===== src/rtl/adder_accumulator_pkg.sv =====
// Shared definitions for the adder/accumulator datapath: default widths and
// the output mux select encodings.
package adder_accumulator_pkg;

    localparam int DATA_W_DEFAULT = 8;
    localparam int ACC_W_DEFAULT  = 16;
    localparam int MUX_SEL_W      = 3;

    localparam logic [MUX_SEL_W-1:0] MUX_SEL_REGISTER_1     = 3'd0;
    localparam logic [MUX_SEL_W-1:0] MUX_SEL_REGISTER_2_LSB = 3'd1;
    localparam logic [MUX_SEL_W-1:0] MUX_SEL_REGISTER_2_MSB = 3'd2;
    localparam logic [MUX_SEL_W-1:0] MUX_SEL_COUNTER_VALUE  = 3'd3;
    localparam logic [MUX_SEL_W-1:0] MUX_SEL_COUNTER_CARRY  = 3'd4;

endpackage


===== src/rtl/adder_accumulator_carry_counter.sv =====
// Counts accumulator carry-outs. The wrap flag records that the count has
// rolled over from all-ones to zero at least once and stays set until reset.
module adder_accumulator_carry_counter #(
    parameter int DATA_W = adder_accumulator_pkg::DATA_W_DEFAULT
) (
    input  logic              clock,
    input  logic              reset,
    input  logic              inc,
    output logic [DATA_W-1:0] count,
    output logic              wrap_flag
);

    logic [DATA_W-1:0] count_d, count_q;
    logic              wrap_flag_d, wrap_flag_q;

    // Next count and sticky wrap flag
    always_comb begin
        count_d     = count_q;
        wrap_flag_d = wrap_flag_q;
        if (inc) begin
            count_d = count_q + {{(DATA_W-1){1'b0}}, 1'b1};
            if (&count_q) begin
                wrap_flag_d = 1'b1;
            end
        end
    end

    // Counter state with synchronous clear
    always_ff @(posedge clock) begin
        if (reset) begin
            count_q     <= '0;
            wrap_flag_q <= 1'b0;
        end else begin
            count_q     <= count_d;
            wrap_flag_q <= wrap_flag_d;
        end
    end

    assign count     = count_q;
    assign wrap_flag = wrap_flag_q;

endmodule


===== src/rtl/adder_accumulator.sv =====
// Operand register feeding a double-width accumulator. Accumulator carry-outs
// are counted, and a select input exposes any internal value on data_out.
// ACC_W is expected to be 2*DATA_W so the accumulator splits into two bytes.
module adder_accumulator
    import adder_accumulator_pkg::*;
#(
    parameter int DATA_W = DATA_W_DEFAULT,
    parameter int ACC_W  = ACC_W_DEFAULT
) (
    input  logic                 clock,
    input  logic                 reset,
    input  logic                 load,
    input  logic                 add,
    input  logic [DATA_W-1:0]    data_in,
    input  logic [MUX_SEL_W-1:0] output_sel,
    output logic [DATA_W-1:0]    data_out
);

    logic [DATA_W-1:0] reg1_d, reg1_q;
    logic [ACC_W-1:0]  reg2_d, reg2_q;
    logic [ACC_W:0]    sum;
    logic              carry_inc;
    logic [DATA_W-1:0] carry_count;
    logic              carry_wrap;

    // Adder and next-state selection; add reads the pre-edge operand so a
    // simultaneous load does not affect the sum at the same edge
    always_comb begin
        sum       = {1'b0, reg2_q} + {{(ACC_W-DATA_W+1){1'b0}}, reg1_q};
        reg1_d    = reg1_q;
        reg2_d    = reg2_q;
        carry_inc = 1'b0;
        if (load) begin
            reg1_d = data_in;
        end
        if (add) begin
            reg2_d    = sum[ACC_W-1:0];
            carry_inc = sum[ACC_W];
        end
    end

    // Operand and accumulator registers with synchronous clear
    always_ff @(posedge clock) begin
        if (reset) begin
            reg1_q <= '0;
            reg2_q <= '0;
        end else begin
            reg1_q <= reg1_d;
            reg2_q <= reg2_d;
        end
    end

    adder_accumulator_carry_counter #(
        .DATA_W(DATA_W)
    ) u_carry_counter (
        .clock    (clock),
        .reset    (reset),
        .inc      (carry_inc),
        .count    (carry_count),
        .wrap_flag(carry_wrap)
    );

    // Output mux; unused select codes read as zero
    always_comb begin
        data_out = '0;
        case (output_sel)
            MUX_SEL_REGISTER_1:     data_out = reg1_q;
            MUX_SEL_REGISTER_2_LSB: data_out = reg2_q[DATA_W-1:0];
            MUX_SEL_REGISTER_2_MSB: data_out = reg2_q[2*DATA_W-1:DATA_W];
            MUX_SEL_COUNTER_VALUE:  data_out = carry_count;
            MUX_SEL_COUNTER_CARRY:  data_out = {{(DATA_W-1){1'b0}}, carry_wrap};
            default:                data_out = '0;
        endcase
    end

endmodule


===== config.mk =====
export PLATFORM = ihp-sg13g2
export DESIGN_NAME = adder_accumulator
export DESIGN_NICKNAME = d
export VERILOG_FILES = /design/src/rtl/adder_accumulator_pkg.sv /design/src/rtl/adder_accumulator_carry_counter.sv /design/src/rtl/adder_accumulator.sv
export SDC_FILE = /design/constraint.sdc
export NUM_CORES = 1
export LEC_CHECK = 0
export ABC_AREA = 1
export BUFFER_PORTS_ARGS = -buffer_cell sg13g2_buf_2
export CORE_MARGIN = 20
export CORE_UTILIZATION = 59
export DETAILED_ROUTE_END_ITERATION = 8
export GPL_ROUTABILITY_DRIVEN = 0
export HOLD_SLACK_MARGIN = 0.05
export PLACE_DENSITY = 0.91
export SKIP_CTS_REPAIR_TIMING = 1
export SLEW_MARGIN = 20
export SYNTH_ARGS = -nofsm -noshare
export SYNTH_HDL_FRONTEND = slang
export SYNTH_SLANG_ARGS = --single-unit

===== constraint.sdc =====
create_clock -name clock -period 1.7 [get_ports clock]
set_input_delay 0.17 -clock clock [delete_from_list [all_inputs] [get_ports clock]]
set_output_delay 0.17 -clock clock [all_outputs]
set_load 0.02 [all_outputs]

===== ihp-sg13g2_excerpts/config.mk =====
# Excerpt of ihp-sg13g2/config.mk
# The design's config.mk overrides what is set with ?=.
export DONT_USE_CELLS += \
sg13g2_lgcp_1 \
sg13g2_sighold \
sg13g2_slgcp_1 \
sg13g2_dfrbp_2
export CORE_MARGIN ?= 17.5
export PLACE_DENSITY ?= 0.65
export MIN_ROUTING_LAYER    ?= Metal2
export MAX_ROUTING_LAYER    ?= Metal5

===== ihp-sg13g2_excerpts/tech.lef =====
# Excerpt of ihp-sg13g2/lef/sg13g2_tech.lef
LAYER Metal1
  TYPE ROUTING ;
  DIRECTION HORIZONTAL ;
  PITCH 0.42 ;
  WIDTH 0.16 ;
END Metal1
LAYER Metal2
  TYPE ROUTING ;
  DIRECTION VERTICAL ;
  PITCH 0.48 ;
  WIDTH 0.20 ;
END Metal2
LAYER Metal3
  TYPE ROUTING ;
  DIRECTION HORIZONTAL ;
  PITCH 0.42 ;
  WIDTH 0.20 ;
END Metal3
LAYER Metal4
  TYPE ROUTING ;
  DIRECTION VERTICAL ;
  PITCH 0.48 ;
  WIDTH 0.20 ;
END Metal4
LAYER Metal5
  TYPE ROUTING ;
  DIRECTION HORIZONTAL ;
  PITCH 0.42 ;
  WIDTH 0.20 ;
END Metal5
# Excerpt of ihp-sg13g2/lef/sg13g2_stdcell.lef
SITE CoreSite
  CLASS CORE ;
  SIZE 0.48 BY 3.78 ;
END CoreSite

===== ihp-sg13g2_excerpts/setRC.tcl =====
# Excerpt of ihp-sg13g2/setRC.tcl
# Resistance in kohm and capacitance in pF, per um of wire. Final timing uses extracted values instead.
set_layer_rc -layer Metal2 -resistance 2.53519E-03 -capacitance 1.69121E-04
set_layer_rc -layer Metal3 -resistance 1.54329E-03 -capacitance 1.82832E-04
set_layer_rc -layer Metal4 -resistance 6.31424E-04 -capacitance 1.66454E-04
set_layer_rc -layer Metal5 -resistance 6.84051E-04 -capacitance 8.57431E-05
set_wire_rc -signal -resistance 2.07259E-03 -capacitance 1.73072E-04
set_wire_rc -clock -resistance 2.48603E-03 -capacitance 1.44812E-04

===== ihp-sg13g2_excerpts/cells.lib =====
/* An excerpt, not the whole library; the values are those that the flow read. It holds, for a
   selection of cell families, the type with the most total area after synthesis of run 1. It also
   covers part of the worst setup path after layout of run 1. Delay tables are given for some arcs
   of that path, cut to the rows and columns near its slews and loads. Other cells, attributes and
   tables are omitted. */
/* ihp-sg13g2/lib/sg13g2_stdcell_typ_1p20V_25C.lib */
library (sg13g2_stdcell_typ_1p20V_25C) {
  delay_model : table_lookup;
  capacitive_load_unit (1,pf);
  leakage_power_unit : "1pW";
  time_unit : "1ns";
  voltage_unit : "1V";
  nom_temperature : 25;
  nom_voltage : 1.2;
  operating_conditions (sg13g2_stdcell_typ_1p20V_25C) {
    process : 1;
    temperature : 25;
    voltage : 1.2;
  }
  lu_table_template (TIMING_DELAY_7x7ds1) {
    variable_1 : input_net_transition;
    variable_2 : total_output_net_capacitance;
  }
  cell (sg13g2_a21oi_1) {
    area : 9.072;
    cell_leakage_power : 114.477;
    pin (Y) {
      direction : "output";
      function : "!((A1*A2)+B1)";
      max_capacitance : 0.3;
      timing () {
        related_pin : "A2";
        timing_sense : negative_unate;
        timing_type : combinational;
        cell_fall (TIMING_DELAY_7x7ds1) {
          index_1 ("0.0186, 0.0966, 0.174");
          index_2 ("0.001, 0.0234");
          values ( \
            "0.0437264, 0.138243", \
            "0.0725252, 0.175583", \
            "0.0914559, 0.207923" \
          );
        }
      }
    }
    pin (A1) {
      direction : "input";
      capacitance : 0.00301392;
    }
    pin (A2) {
      direction : "input";
      capacitance : 0.00304949;
    }
    pin (B1) {
      direction : "input";
      capacitance : 0.00287829;
    }
  }
  cell (sg13g2_buf_4) {
    area : 14.5152;
    pin (X) {
      direction : "output";
      function : "A";
      max_capacitance : 1.2;
      timing () {
        related_pin : "A";
        timing_sense : positive_unate;
        timing_type : combinational;
        cell_fall (TIMING_DELAY_7x7ds1) {
          index_1 ("0.0186, 0.0966");
          index_2 ("0.001, 0.0936, 0.156");
          values ( \
            "0.0624446, 0.126646, 0.162059", \
            "0.0998451, 0.165055, 0.200625" \
          );
        }
      }
    }
    pin (A) {
      direction : "input";
      capacitance : 0.00370215;
    }
  }
  cell (sg13g2_dfrbpq_1) {
    area : 48.9888;
    cell_leakage_power : 510.516;
    pin (Q) {
      direction : "output";
      function : "IQ";
      max_capacitance : 0.3;
      timing () {
        related_pin : "CLK";
        timing_sense : non_unate;
        timing_type : rising_edge;
        cell_rise (TIMING_DELAY_7x7ds1) {
          index_1 ("0.0186, 0.0966, 0.174");
          index_2 ("0.001, 0.0234, 0.039");
          values ( \
            "0.156312, 0.221556, 0.264872", \
            "0.193883, 0.259702, 0.303134", \
            "0.219552, 0.28525, 0.328671" \
          );
        }
      }
    }
    pin (CLK) {
      direction : "input";
      capacitance : 0.00276968;
    }
    pin (D) {
      direction : "input";
      capacitance : 0.00141962;
    }
    pin (RESET_B) {
      direction : "input";
      capacitance : 0.00508666;
    }
    ff (IQ,IQN) {
      clear : "RESET_B'";
      clocked_on : "CLK";
      next_state : "D";
    }
  }
  cell (sg13g2_nand2_1) {
    area : 7.2576;
    cell_leakage_power : 81.2456;
    pin (Y) {
      direction : "output";
      function : "!(A*B)";
      max_capacitance : 0.3;
      timing () {
        related_pin : "A";
        timing_sense : negative_unate;
        timing_type : combinational;
        cell_rise (TIMING_DELAY_7x7ds1) {
          index_1 ("0.0186, 0.0966");
          index_2 ("0.001, 0.0234");
          values ( \
            "0.022718, 0.0868603", \
            "0.0437056, 0.129513" \
          );
        }
      }
    }
    pin (A) {
      direction : "input";
      capacitance : 0.00288593;
    }
    pin (B) {
      direction : "input";
      capacitance : 0.00297812;
    }
  }
  cell (sg13g2_nand2_2) {
    area : 10.8864;
    pin (Y) {
      direction : "output";
      function : "!(A*B)";
      max_capacitance : 0.6;
      timing () {
        related_pin : "A";
        timing_sense : negative_unate;
        timing_type : combinational;
        cell_rise (TIMING_DELAY_7x7ds1) {
          index_1 ("0.0186, 0.0966");
          index_2 ("0.001, 0.0468");
          values ( \
            "0.0204448, 0.0866931", \
            "0.0389719, 0.129352" \
          );
        }
      }
    }
    pin (A) {
      direction : "input";
      capacitance : 0.00559162;
    }
    pin (B) {
      direction : "input";
      capacitance : 0.00571313;
    }
  }
  cell (sg13g2_o21ai_1) {
    area : 9.072;
    cell_leakage_power : 126.64;
    pin (Y) {
      direction : "output";
      function : "!((A1+A2)*B1)";
      max_capacitance : 0.3;
      timing () {
        related_pin : "A2";
        timing_sense : negative_unate;
        timing_type : combinational;
        cell_rise (TIMING_DELAY_7x7ds1) {
          index_1 ("0.0186, 0.0966");
          index_2 ("0.001, 0.0234");
          values ( \
            "0.0584838, 0.216364", \
            "0.0878974, 0.251992" \
          );
        }
      }
    }
    pin (A1) {
      direction : "input";
      capacitance : 0.00337155;
    }
    pin (A2) {
      direction : "input";
      capacitance : 0.0033406;
    }
    pin (B1) {
      direction : "input";
      capacitance : 0.00320963;
    }
  }
}

; ---- Use of the excerpt's cells after synthesis of run 1
[synth_cells_by_type]
columns = cell_type, count, area_um2
row1 = dfrbpq_1, 33, 1616.6
row2 = nand2_1, 46, 333.8
row3 = a21oi_1, 27, 244.9
row4 = o21ai_1, 19, 172.4
row5 = nand2_2, 7, 76.2
row6 = buf_4, 1, 14.5
row7 = types not in the excerpt (18), 122, 1122.8
row8 = total, 255, 3581.3

; ---- Slew, load and delay along the final worst setup path of run 1
; With extracted wires. A load is pins plus wire; the timer also models wire resistance, so a delay can differ from the table's value at that load.
[layout_launch]
kind = register to register
launch_clk_at_ns = 0.2224
[layout_arcs]
columns = cell_type, pins, edge_in_out, wire_delay_in_ns, input_transition_ns, fanout, load_pF, cell_delay_ns, out_arrival_ns
row1 = dfrbpq_1, CLK to Q, rise to rise, 0.0000, 0.0424, 4, 0.0174, 0.2156, 0.4380
row2 = nand2_2, A to Y, rise to fall, 0.0001, 0.0785, 2, 0.0108, 0.0686, 0.5067
row3 = o21ai_1, A2 to Y, fall to rise, 0.0000, 0.0520, 2, 0.0105, 0.1394, 0.6461
row4 = nand2_1, B to Y, rise to fall, 0.0001, 0.1368, 1, 0.0065, 0.0952, 0.7415
row5 = nand2_2, A to Y, fall to rise, 0.0000, 0.0655, 2, 0.0126, 0.0520, 0.7936
row6 = nand2_2, A to Y, rise to fall, 0.0001, 0.0440, 1, 0.0063, 0.0470, 0.8406
row7 = nand2_2, A to Y, fall to rise, 0.0000, 0.0430, 2, 0.0165, 0.0511, 0.8918
row8 = nand2_2, A to Y, rise to fall, 0.0003, 0.0527, 2, 0.0142, 0.0684, 0.9604
row9 = nand2_2, A to Y, fall to rise, 0.0003, 0.0574, 2, 0.0110, 0.0467, 1.0075
row10 = nand3_1, A to Y, rise to fall, 0.0002, 0.0384, 1, 0.0051, 0.0757, 1.0833
row11 = buf_4, A to X, fall to fall, 0.0000, 0.0673, 3, 0.0216, 0.1001, 1.1834
row12 = nand2_2, A to Y, fall to rise, 0.0003, 0.0318, 3, 0.0116, 0.0399, 1.2237
row13 = nand4_1, A to Y, rise to fall, 0.0001, 0.0427, 1, 0.0032, 0.0832, 1.3069
row14 = buf_2, A to X, fall to fall, 0.0000, 0.0816, 7, 0.0293, 0.1289, 1.4358
row15 = buf_1, A to X, fall to fall, 0.0001, 0.0576, 4, 0.0182, 0.1119, 1.5478
row16 = nand2_1, A to Y, fall to rise, 0.0002, 0.0649, 1, 0.0058, 0.0516, 1.5996
row17 = a21oi_1, A2 to Y, rise to fall, 0.0000, 0.0467, 1, 0.0025, 0.0606, 1.6603
[layout_path_end]
arrival_time_ns = 1.6603
required_ns = 1.7973
setup_slack_ns = 0.1370

==> results of run 1 <==
## worst min-delay path, cell delays in order
cell	delay [ns]
buf_2	0.06
inv_1	0.03
a21oi_1	0.05
## power breakdown
part	switching, W	internal, W
clock	0.000198	0.000206
sequential	0.0000194	0.00108
combinational	0.0000887	0.0000533
total	0.000306	0.00134
## state kept, by name (all words and copies together), names as in the netlist
name / count
reg2_q: 16
reg1_q: 8
u_carry_counter.wrap_flag: 1
u_carry_counter.count: 8
## synth_stat cells, types with 8 or more instances
cell	number
inv_1	25
o21ai_1	19
nor3_1	8
nand4_1	11
xnor2_1	10
nand2_1	46
a21oi_1	27
a22oi_1	9
dfrbpq_1	33
nand3_1	9
nor2_1	16
## path summary, 6_finish.rpt
path / start / to / slack (ns) / cells past startpoint
setup / recovery: reg1_q[0] / u_carry_counter.count[5] / 0.14 / 16
hold / removal: data_in[7] / reg1_q[7] / 0.12 / 3
setup reg to reg: reg1_q[0] / u_carry_counter.count[5] / 0.14 / 16
hold reg to reg: reg2_q[10] / reg2_q[10] / 0.31 / 2
## kinds of logic (layout without fill, tap and decap cells)
family,count (synthesis),count (layout),synth area share
and+or+nand+nor,114,114,0.271
AOI/OAI and AO/OA,56,56,0.148
buffers and inverters,34,82,0.0588
DFF,33,33,0.451
xor gates and xnor gates,17,17,0.0689
other,1,33,0.00203
## per-stage QoR
stage               cell area [µm²]   util  hold WS, ns  total power [W]  instances
floorplan                      3810      -        0.229          0.00120        287
global placement               4050  0.729        0.298          0.00124        315
detailed placement             4050  0.729        0.300          0.00125        315
CTS                            4220  0.760        0.110          0.00165        331
global route                   4270  0.769        0.111          0.00171        335
finish                         4270  0.769        0.116          0.00165        335
## routing by layer
metal / track usage / vias to the layer above / share of wire
Metal4: 0 / 0 / 0.058
Metal2: 0.188 / 853 / 0.52
Metal1: - / 1000 / -
Metal5: 0 / - / 0
Metal3: 0.118 / 70 / 0.43
## area by class of cell
type | count | area (µm²) | share of cell area
clock buffers | 9 | 131 | 0.0306
clock inverters | 7 | 38.1 | 0.00892
inverters | 25 | 136 | 0.0319
multi-input cells | 187 | 1750 | 0.409
flip-flops and latches | 33 | 1620 | 0.380
tie cells | 33 | 240 | 0.0561
repair buffers | 41 | 356 | 0.0833
==> run summary, run 1 <==
WL Metal2: 3640 µm
worst slew pin tran: 0.346 ns
fin worst setup slack: 0.137 ns
DRC viols: 0
Main synth FF type: dfrbpq_1
fin. max-slew vios: 0
Syn Inst Count: 255
slowest CP cell: dfrbpq_1
Area Growth Syn to Fin: 19.2%
Die X-Extent: 118 µm
slew margin rel.: 0.862
most common cell after layout, fill and taps aside: nand2_1
initial antenna violation count: 0
MaxCap Viol Count: 0
Worst Path Max Fanout: 7
number of fill cells: 251
CP bufs+invs: 3
cells taking the most area after synthesis: dfrbpq_1, nand2_1, a21oi_1, o21ai_1, xnor2_1
Synth Cell Area: 0.00358 mm²
CP endpoint kind: flop
total gr overflow: 0
critical path startpoint category: flop
layout cell share with drive strength beyond 1: 0.143
core area: 0.00555 mm²
post-synthesis sequential area ratio: 0.451
Reg clk slew, reported paths: 0.04 ns
worst hold path type: input port to flop
Total Wirelength: 7040 µm
Req. time, crit path: 1.80 ns
largest net degree at the start of global routing: 9
CTS Buf Count: 9
Routed Antenna Nets: 0
outcome: finished clean
number of global-route vias before repair: 1921
P per Cell Area: 386 mW/mm²
max frequency: 0.640 GHz
Root Buffer: buf_4
row count: 19
via count: 1923
initial core utilization: 0.645
DR WL Metal4: 406 µm
CP delay by family, top: simple AND/OR/NAND/NOR gates
wire length of the first global-routing pass: 11600 µm
DR WL/cell: 21.0 µm
CP max stage delay: 0.22 ns
FF+latch count, synth: 33
CTS tree: done
Ys Warns: 1
# H-tree levels: 3
HPWL after DPL: 5450 µm
Clk Latency, worst-skew pair: 0.22 ns
# nets final: 345
commonest non-fill, non-tap cells in the layout: nand2_1, tiehi, inv_1
Post-Route Setup TNS: 0 ns
skew final: 0.00607 ns
most used cell, CP: nand2_2
syn avg cell area: 14.0 µm²
1st-iter DRT viols: 133
antenna cells: 0
final period utilization: 0.919
drt pass-1 iters: 4
number of clock sinks: 33
Pleak: 102 nW
dpl ws: 0.107 ns
pins over their fanout limit: 0
via-per-instance ratio: 5.74
io pins: 23
Period minus WS final: 1.56 ns
Yosys top cell area share: 0.451
total die area: 0.0139 mm²
Die H: 118 µm
RSZ-0062 raised after global routing: false
crit path kind: flop to flop
GRT Total Usage: 0.0743
final hold violation count: 0
Critical Path AT: 1.66 ns
Metal3 Wirelength: 3000 µm
CTS max path bufs: 2
worst vdd ir: 3860 µV
Unique masters post-synth: 24
IO Port Bufs: 22
endpoints failing setup: 0
Tapcells: 0
CP Cell Sequence: nand2_2 -> o21ai_1 -> nand2_1 -> nand2_2 -> nand2_2 -> nand2_2 -> nand2_2 -> nand2_2 -> nand3_1 -> buf_4 -> nand2_2 -> nand4_1 -> buf_2 -> buf_1 -> nand2_1 -> a21oi_1
Yosys top cell by area: dfrbpq_1
Power figures use the tool's default switching activity.
==> run 2: changes to the inputs <==
--- a/config.mk
+++ b/config.mk
@@ -8,11 +8,11 @@
 export ABC_AREA = 1
 export BUFFER_PORTS_ARGS = -buffer_cell sg13g2_buf_2
 export CORE_MARGIN = 20
-export CORE_UTILIZATION = 59
+export CORE_UTILIZATION = 60
 export DETAILED_ROUTE_END_ITERATION = 8
 export GPL_ROUTABILITY_DRIVEN = 0
 export HOLD_SLACK_MARGIN = 0.05
-export PLACE_DENSITY = 0.91
+export PLACE_DENSITY = 0.92
 export SKIP_CTS_REPAIR_TIMING = 1
 export SLEW_MARGIN = 20
 export SYNTH_ARGS = -nofsm -noshare
==> constraint.sdc (replaced) <==
create_clock -name clock -period 1.9 [get_ports clock]
set_input_delay 0.19 -clock clock [delete_from_list [all_inputs] [get_ports clock]]
set_output_delay 0.19 -clock clock [all_outputs]
set_load 0.02 [all_outputs]
==> run 2 against run 1 <==
Hold slack improved by 0.026 ns. Via count fell by 5.3%. Largest power group unchanged. First-iteration DRC count fell by 9.8%. Flip-flop and latch count did not move. Largest cell class unchanged. Die area fell by 1.1%. Register-to-register slack improved by 0.07 ns. Setup slack improved by 0.073 ns. Clock power fell by 12%. Sequential power fell by 10%. Sequential share of layout area rose by 0.54 points. Non-clock buffer count fell by 7. Power fell by 11%.
==> run summary, run 2 (synthesis results as in run 1) <==
GRT Total Usage: 0.0708
Root Buffer: buf_4
CP Cell Sequence: nand2_2 -> o21ai_1 -> nand2_1 -> nand2_2 -> nand2_2 -> nand2_2 -> nand2_2 -> nand2_2 -> nand3_1 -> nand2_2 -> nand4_1 -> buf_1 -> nand2_1 -> a21oi_1
Post-Route Setup TNS: 0 ns
pins over their fanout limit: 0
max reg flops: 16
Die X-Extent: 117 µm
final hold violation count: 0
IO Port Bufs: 22
slew margin rel.: 0.760
number of global-route vias before repair: 1810
DRC viols: 0
MaxCap Viol Count: 0
DR WL/cell: 20.0 µm
core area: 0.00552 mm²
via-per-instance ratio: 5.55
total die area: 0.0137 mm²
total gr overflow: 0
CTS tree: done
outcome: finished clean
Largest Register: reg2_q
Pleak: 99.8 nW
CP endpoint kind: flop
Critical R2R Launch: reg2_q[0]
CP max stage delay: 0.28 ns
P per Cell Area: 350 mW/mm²
Req. time, crit path: 1.99 ns
Routed Antenna Nets: 0
# nets final: 338
row count: 19
crit path kind: flop to flop
Reg clk slew, reported paths: 0.04 ns
max frequency: 0.592 GHz
final core utilization: 0.761
fin. max-slew vios: 0
layout cell share with drive strength beyond 1: 0.125
Pwr Total: 0.00147 W
R2R depth: 14
# H-tree levels: 3
skew final: 0.00580 ns
Critical Path AT: 1.78 ns
critical path startpoint category: flop
Die H: 117 µm
Cells after DPL: 312
RR Endpoint: u_carry_counter.count[5]
HPWL after DPL: 5300 µm
Tapcells: 0
Clk Latency, worst-skew pair: 0.22 ns
largest net degree at the start of global routing: 9
R2R Setup Slk: 0.21 ns
wire length of the first global-routing pass: 11000 µm
non-filler cells, final: 328
initial antenna violation count: 0
commonest non-fill, non-tap cells in the layout: nand2_1, dfrbpq_1, tiehi
HP Start: data_in[7]
most common cell after layout, fill and taps aside: nand2_1
hold path endpoint: reg1_q[7]
worst slew pin tran: 0.603 ns
Worst Path Max Fanout: 7
final period utilization: 0.890
most used cell, CP: nand2_2
CTS Buf Count: 9
via count: 1822
antenna cells: 0
number of clock sinks: 33
Period minus WS final: 1.69 ns
endpoints failing setup: 0
worst vdd ir: 2750 µV
CTS max path bufs: 2
io pins: 23
initial core utilization: 0.649
Area Growth Syn to Fin: 17.1%
Total Wirelength: 6560 µm
1st-iter DRT viols: 120
drt pass-1 iters: 4
RSZ-0062 raised after global routing: false
slowest CP cell: nand4_1
worst hold path type: input port to flop
hold depth: 3
[run 2: changes by cell type in the layout (fill, tap and decap cells not counted)]
| cell | delta |
|---|---|
| buf_1 | -3 |
| buf_2 | -2 |
| buf_4 | -2 |
| dfrbpq_1 | +3 |
| dfrbpq_2 | -3 |
[run 2: worst max-delay path by stage]
stage                   start                  endpoint  cells after the start
finish              reg2_q[0]  u_carry_counter.count[5]                     14
global route        reg2_q[0]  u_carry_counter.count[5]                     14
CTS                 reg2_q[0]  u_carry_counter.count[5]                     14
detailed placement  reg2_q[0]  u_carry_counter.count[5]                     14
global placement    reg2_q[0]  u_carry_counter.count[3]                     14
floorplan           reg2_q[0]                reg2_q[14]                     14
[run 2: report_power, final]
group / internal (W) / switching [W] / total (W)
logic: 0.0000466 / 0.0000785 / 0.000125
registers: 0.000968 / 0.0000174 / 0.000985
clock network: 0.000184 / 0.000173 / 0.000357
[run 2: layer usage]
layer,vias to the layer above,GRT usage,routed length (µm)
Metal5,-,0,0
Metal4,0,0,323
Metal3,52,0.105,2770
Metal2,784,0.189,3470
Metal1,986,-,-
[run 2: final cells by class]
| class | count | area [µm²] |
|---|---|---|
| Clock buffer | 9 | 131 |
| Fill cell | 270 | 1320 |
| Multi-Input combinational cell | 187 | 1750 |
| Clock inverter | 7 | 38.1 |
| Tie cell | 33 | 240 |
| Inverter | 25 | 136 |
| Timing Repair Buffer | 34 | 287 |
| Sequential cell | 33 | 1620 |
[run 2: critical path, delay by kind of cell (launching register included)]
family / cells / cell delay (ns)
DFF: 1 / 0.22
and+or+nand+nor: 11 / 0.97
buffers and inverters: 1 / 0.18
AOI/OAI and AO/OA: 2 / 0.20
[run 2: per-stage QoR]
stage	hold WS, ns	setup WS [ns]	area (µm²)
3_5_place_dp	0.303	0.248	4030
3_3_place_gp	0.299	0.303	4030
4_1_cts	0.133	0.239	4190
5_1_grt	0.133	0.0156	4190
2_1_floorplan	0.249	0.523	3810
6_report	0.142	0.210	4190
==> run 3: changes to the inputs <==
--- a/config.mk
+++ b/config.mk
@@ -8,11 +8,10 @@
 export ABC_AREA = 1
 export BUFFER_PORTS_ARGS = -buffer_cell sg13g2_buf_2
 export CORE_MARGIN = 20
-export CORE_UTILIZATION = 60
+export CORE_UTILIZATION = 31
 export DETAILED_ROUTE_END_ITERATION = 8
 export GPL_ROUTABILITY_DRIVEN = 0
 export HOLD_SLACK_MARGIN = 0.05
-export PLACE_DENSITY = 0.92
 export SKIP_CTS_REPAIR_TIMING = 1
 export SLEW_MARGIN = 20
 export SYNTH_ARGS = -nofsm -noshare
==> constraint.sdc (replaced) <==
create_clock -name clock -period 1.9 [get_ports clock]
set_input_delay 0.095 -clock clock [delete_from_list [all_inputs] [get_ports clock]]
set_output_delay 0.095 -clock clock [all_outputs]
set_load 0.02 [all_outputs]
==> run 3 against run 2 <==
Clock power up 3%. First-iteration DRC count down 32%. Hold slack worse by 0.072 ns. Die area rose by 58%. Sequential share of layout area shrank 0.61 points. Clock-buffer cell count is the same. Fmax up 5.4%. Utilization fell by 37 points. Critical endpoint is now u_carry_counter.count[6]. Highest routed layer unchanged.
==> run summary, run 3 (synthesis results as in run 1) <==
Finished Cell Area: 0.00426 mm²
total die area: 0.0218 mm²
Critical Path AT: 1.71 ns
number of global-route vias before repair: 1874
drt pass-1 iters: 4
DR WL Metal4: 68 µm
max reg flops: 16
pins over their fanout limit: 0
antenna cells: 0
final hold violation count: 0
outcome: finished clean
CP endpoint kind: flop
initial core utilization: 0.328
Pwr Total: 0.00148 W
skew final: 0.00747 ns
MaxCap Viol Count: 0
CTS max path bufs: 2
CTS Buf Count: 9
GRT Total Usage: 0.0442
largest net degree at the start of global routing: 9
most common cell after layout, fill and taps aside: nand2_1
Clk Latency, worst-skew pair: 0.23 ns
switching share of power: 0.187
IO Port Bufs: 22
worst hold path type: input port to flop
Tapcells: 0
Req. time, crit path: 2.01 ns
max frequency: 0.624 GHz
Worst Path Max Fanout: 8
Post-Route Setup TNS: 0 ns
worst vdd ir: 5230 µV
area post-placement: 0.00401 mm²
power share of the combinational group: 0.085
DRC viols: 0
total gr overflow: 0
most used cell, CP: nand2_2
endpoints failing setup: 0
WL Metal2: 3330 µm
HPWL after DPL: 5190 µm
Metal3 Wirelength: 3280 µm
final period utilization: 0.844
DR WL/cell: 20.2 µm
row count: 27
Pleak: 429 nW
Area Growth Syn to Fin: 19.0%
initial antenna violation count: 0
RSZ-0062 raised after global routing: false
critical path startpoint category: flop
Routed Antenna Nets: 0
# H-tree levels: 3
# nets final: 341
fin worst setup slack: 0.297 ns
wire length of the first global-routing pass: 10700 µm
fin. max-slew vios: 0
Switch Pwr: 0.000276 W
via-per-instance ratio: 5.42
Root Buffer: buf_4
number of clock sinks: 33
Period minus WS final: 1.60 ns
Largest Register: reg2_q
Die H: 147 µm
Reg clk slew, reported paths: 0.05 ns
crit path kind: flop to flop
Seq pwr share: 0.666
commonest non-fill, non-tap cells in the layout: nand2_1, dfrbpq_1, tiehi
CP Cell Sequence: nand2_2 -> o21ai_1 -> nand2_1 -> nand2_2 -> nand2_2 -> nand2_2 -> nand2_2 -> nand2_2 -> nand3_1 -> nand2_2 -> nand4_1 -> buf_1 -> buf_1 -> nand2_1 -> a21oi_1
slowest CP cell: dfrbpq_1
io pins: 23
CTS tree: done
P per Cell Area: 347 mW/mm²
worst slew pin tran: 0.599 ns
Pint: 0.00120 W
Die X-Extent: 147 µm
Clock power frac: 0.249
dpl ws: 0.322 ns
Cells after DPL: 310
CP max stage delay: 0.22 ns
Total Wirelength: 6680 µm
core area: 0.0109 mm²
1st-iter DRT viols: 82
slew margin rel.: 0.761
layout cell share with drive strength beyond 1: 0.124
non-filler cells, final: 331
via count: 1795
==> run 3: cell types whose count changed in the layout (fill, tap and decap cells not counted) <==
cell / before / now
dlygate4sd3_1: 0 / 5
buf_1: 12 / 10
==> run 3: area by class of cell <==
| type | count | area [µm²] |
|---|---|---|
| Timing Repair Buffer | 37 | 354 |
| Inverter | 25 | 136 |
| Sequential cell | 33 | 1620 |
| Tie cell | 33 | 240 |
| Clock buffer | 9 | 131 |
| Fill cell | 715 | 6660 |
| Multi-Input combinational cell | 187 | 1750 |
| Clock inverter | 7 | 38.1 |
==> run 3: worst paths after layout <==
path / start / end / slack, ns / cells past startpoint
worst max-delay path: reg2_q[0] / u_carry_counter.count[6] / 0.30 / 15
worst min register to register: u_carry_counter.wrap_flag / u_carry_counter.wrap_flag / 0.31 / 2
worst max register to register: reg2_q[0] / u_carry_counter.count[6] / 0.30 / 15
worst min-delay path: data_in[0] / reg1_q[0] / 0.07 / 3
==> run 3: worst max-delay path, delay by kind of cell (launching register included) <==
kind            cells  cell delay [ns]
compound gates      2             0.20
buf+inv             2             0.29
flops               1             0.22
simple gates       11             0.76
==> run 3: metal layers <==
layer / up-vias / part of all wire / global-route usage
Metal5: - / 0 / 0
Metal4: 0 / 0.010 / 0
Metal3: 20 / 0.49 / 0.0791
Metal2: 787 / 0.50 / 0.0997
Metal1: 988 / - / -
==> run 3: per-stage QoR <==
stage,hold slack [ns],util
finish,0.0699,0.390
global route,0.0559,0.390
CTS,0.0228,0.383
detailed placement,0.267,0.367
global placement,0.264,0.367
floorplan,0.154,-
==> run 3: power groups by stage <==
stage	Sequential (W)	Combinational, W	Clock (W)
after global routing	0.000988	0.000142	0.000413
final	0.000986	0.000126	0.000369
after CTS	0.000986	0.000119	0.000382
after floorplan	0.000990	0.0000869	0
after detailed placement	0.000997	0.000119	0
after global placement	0.000996	0.000117	0
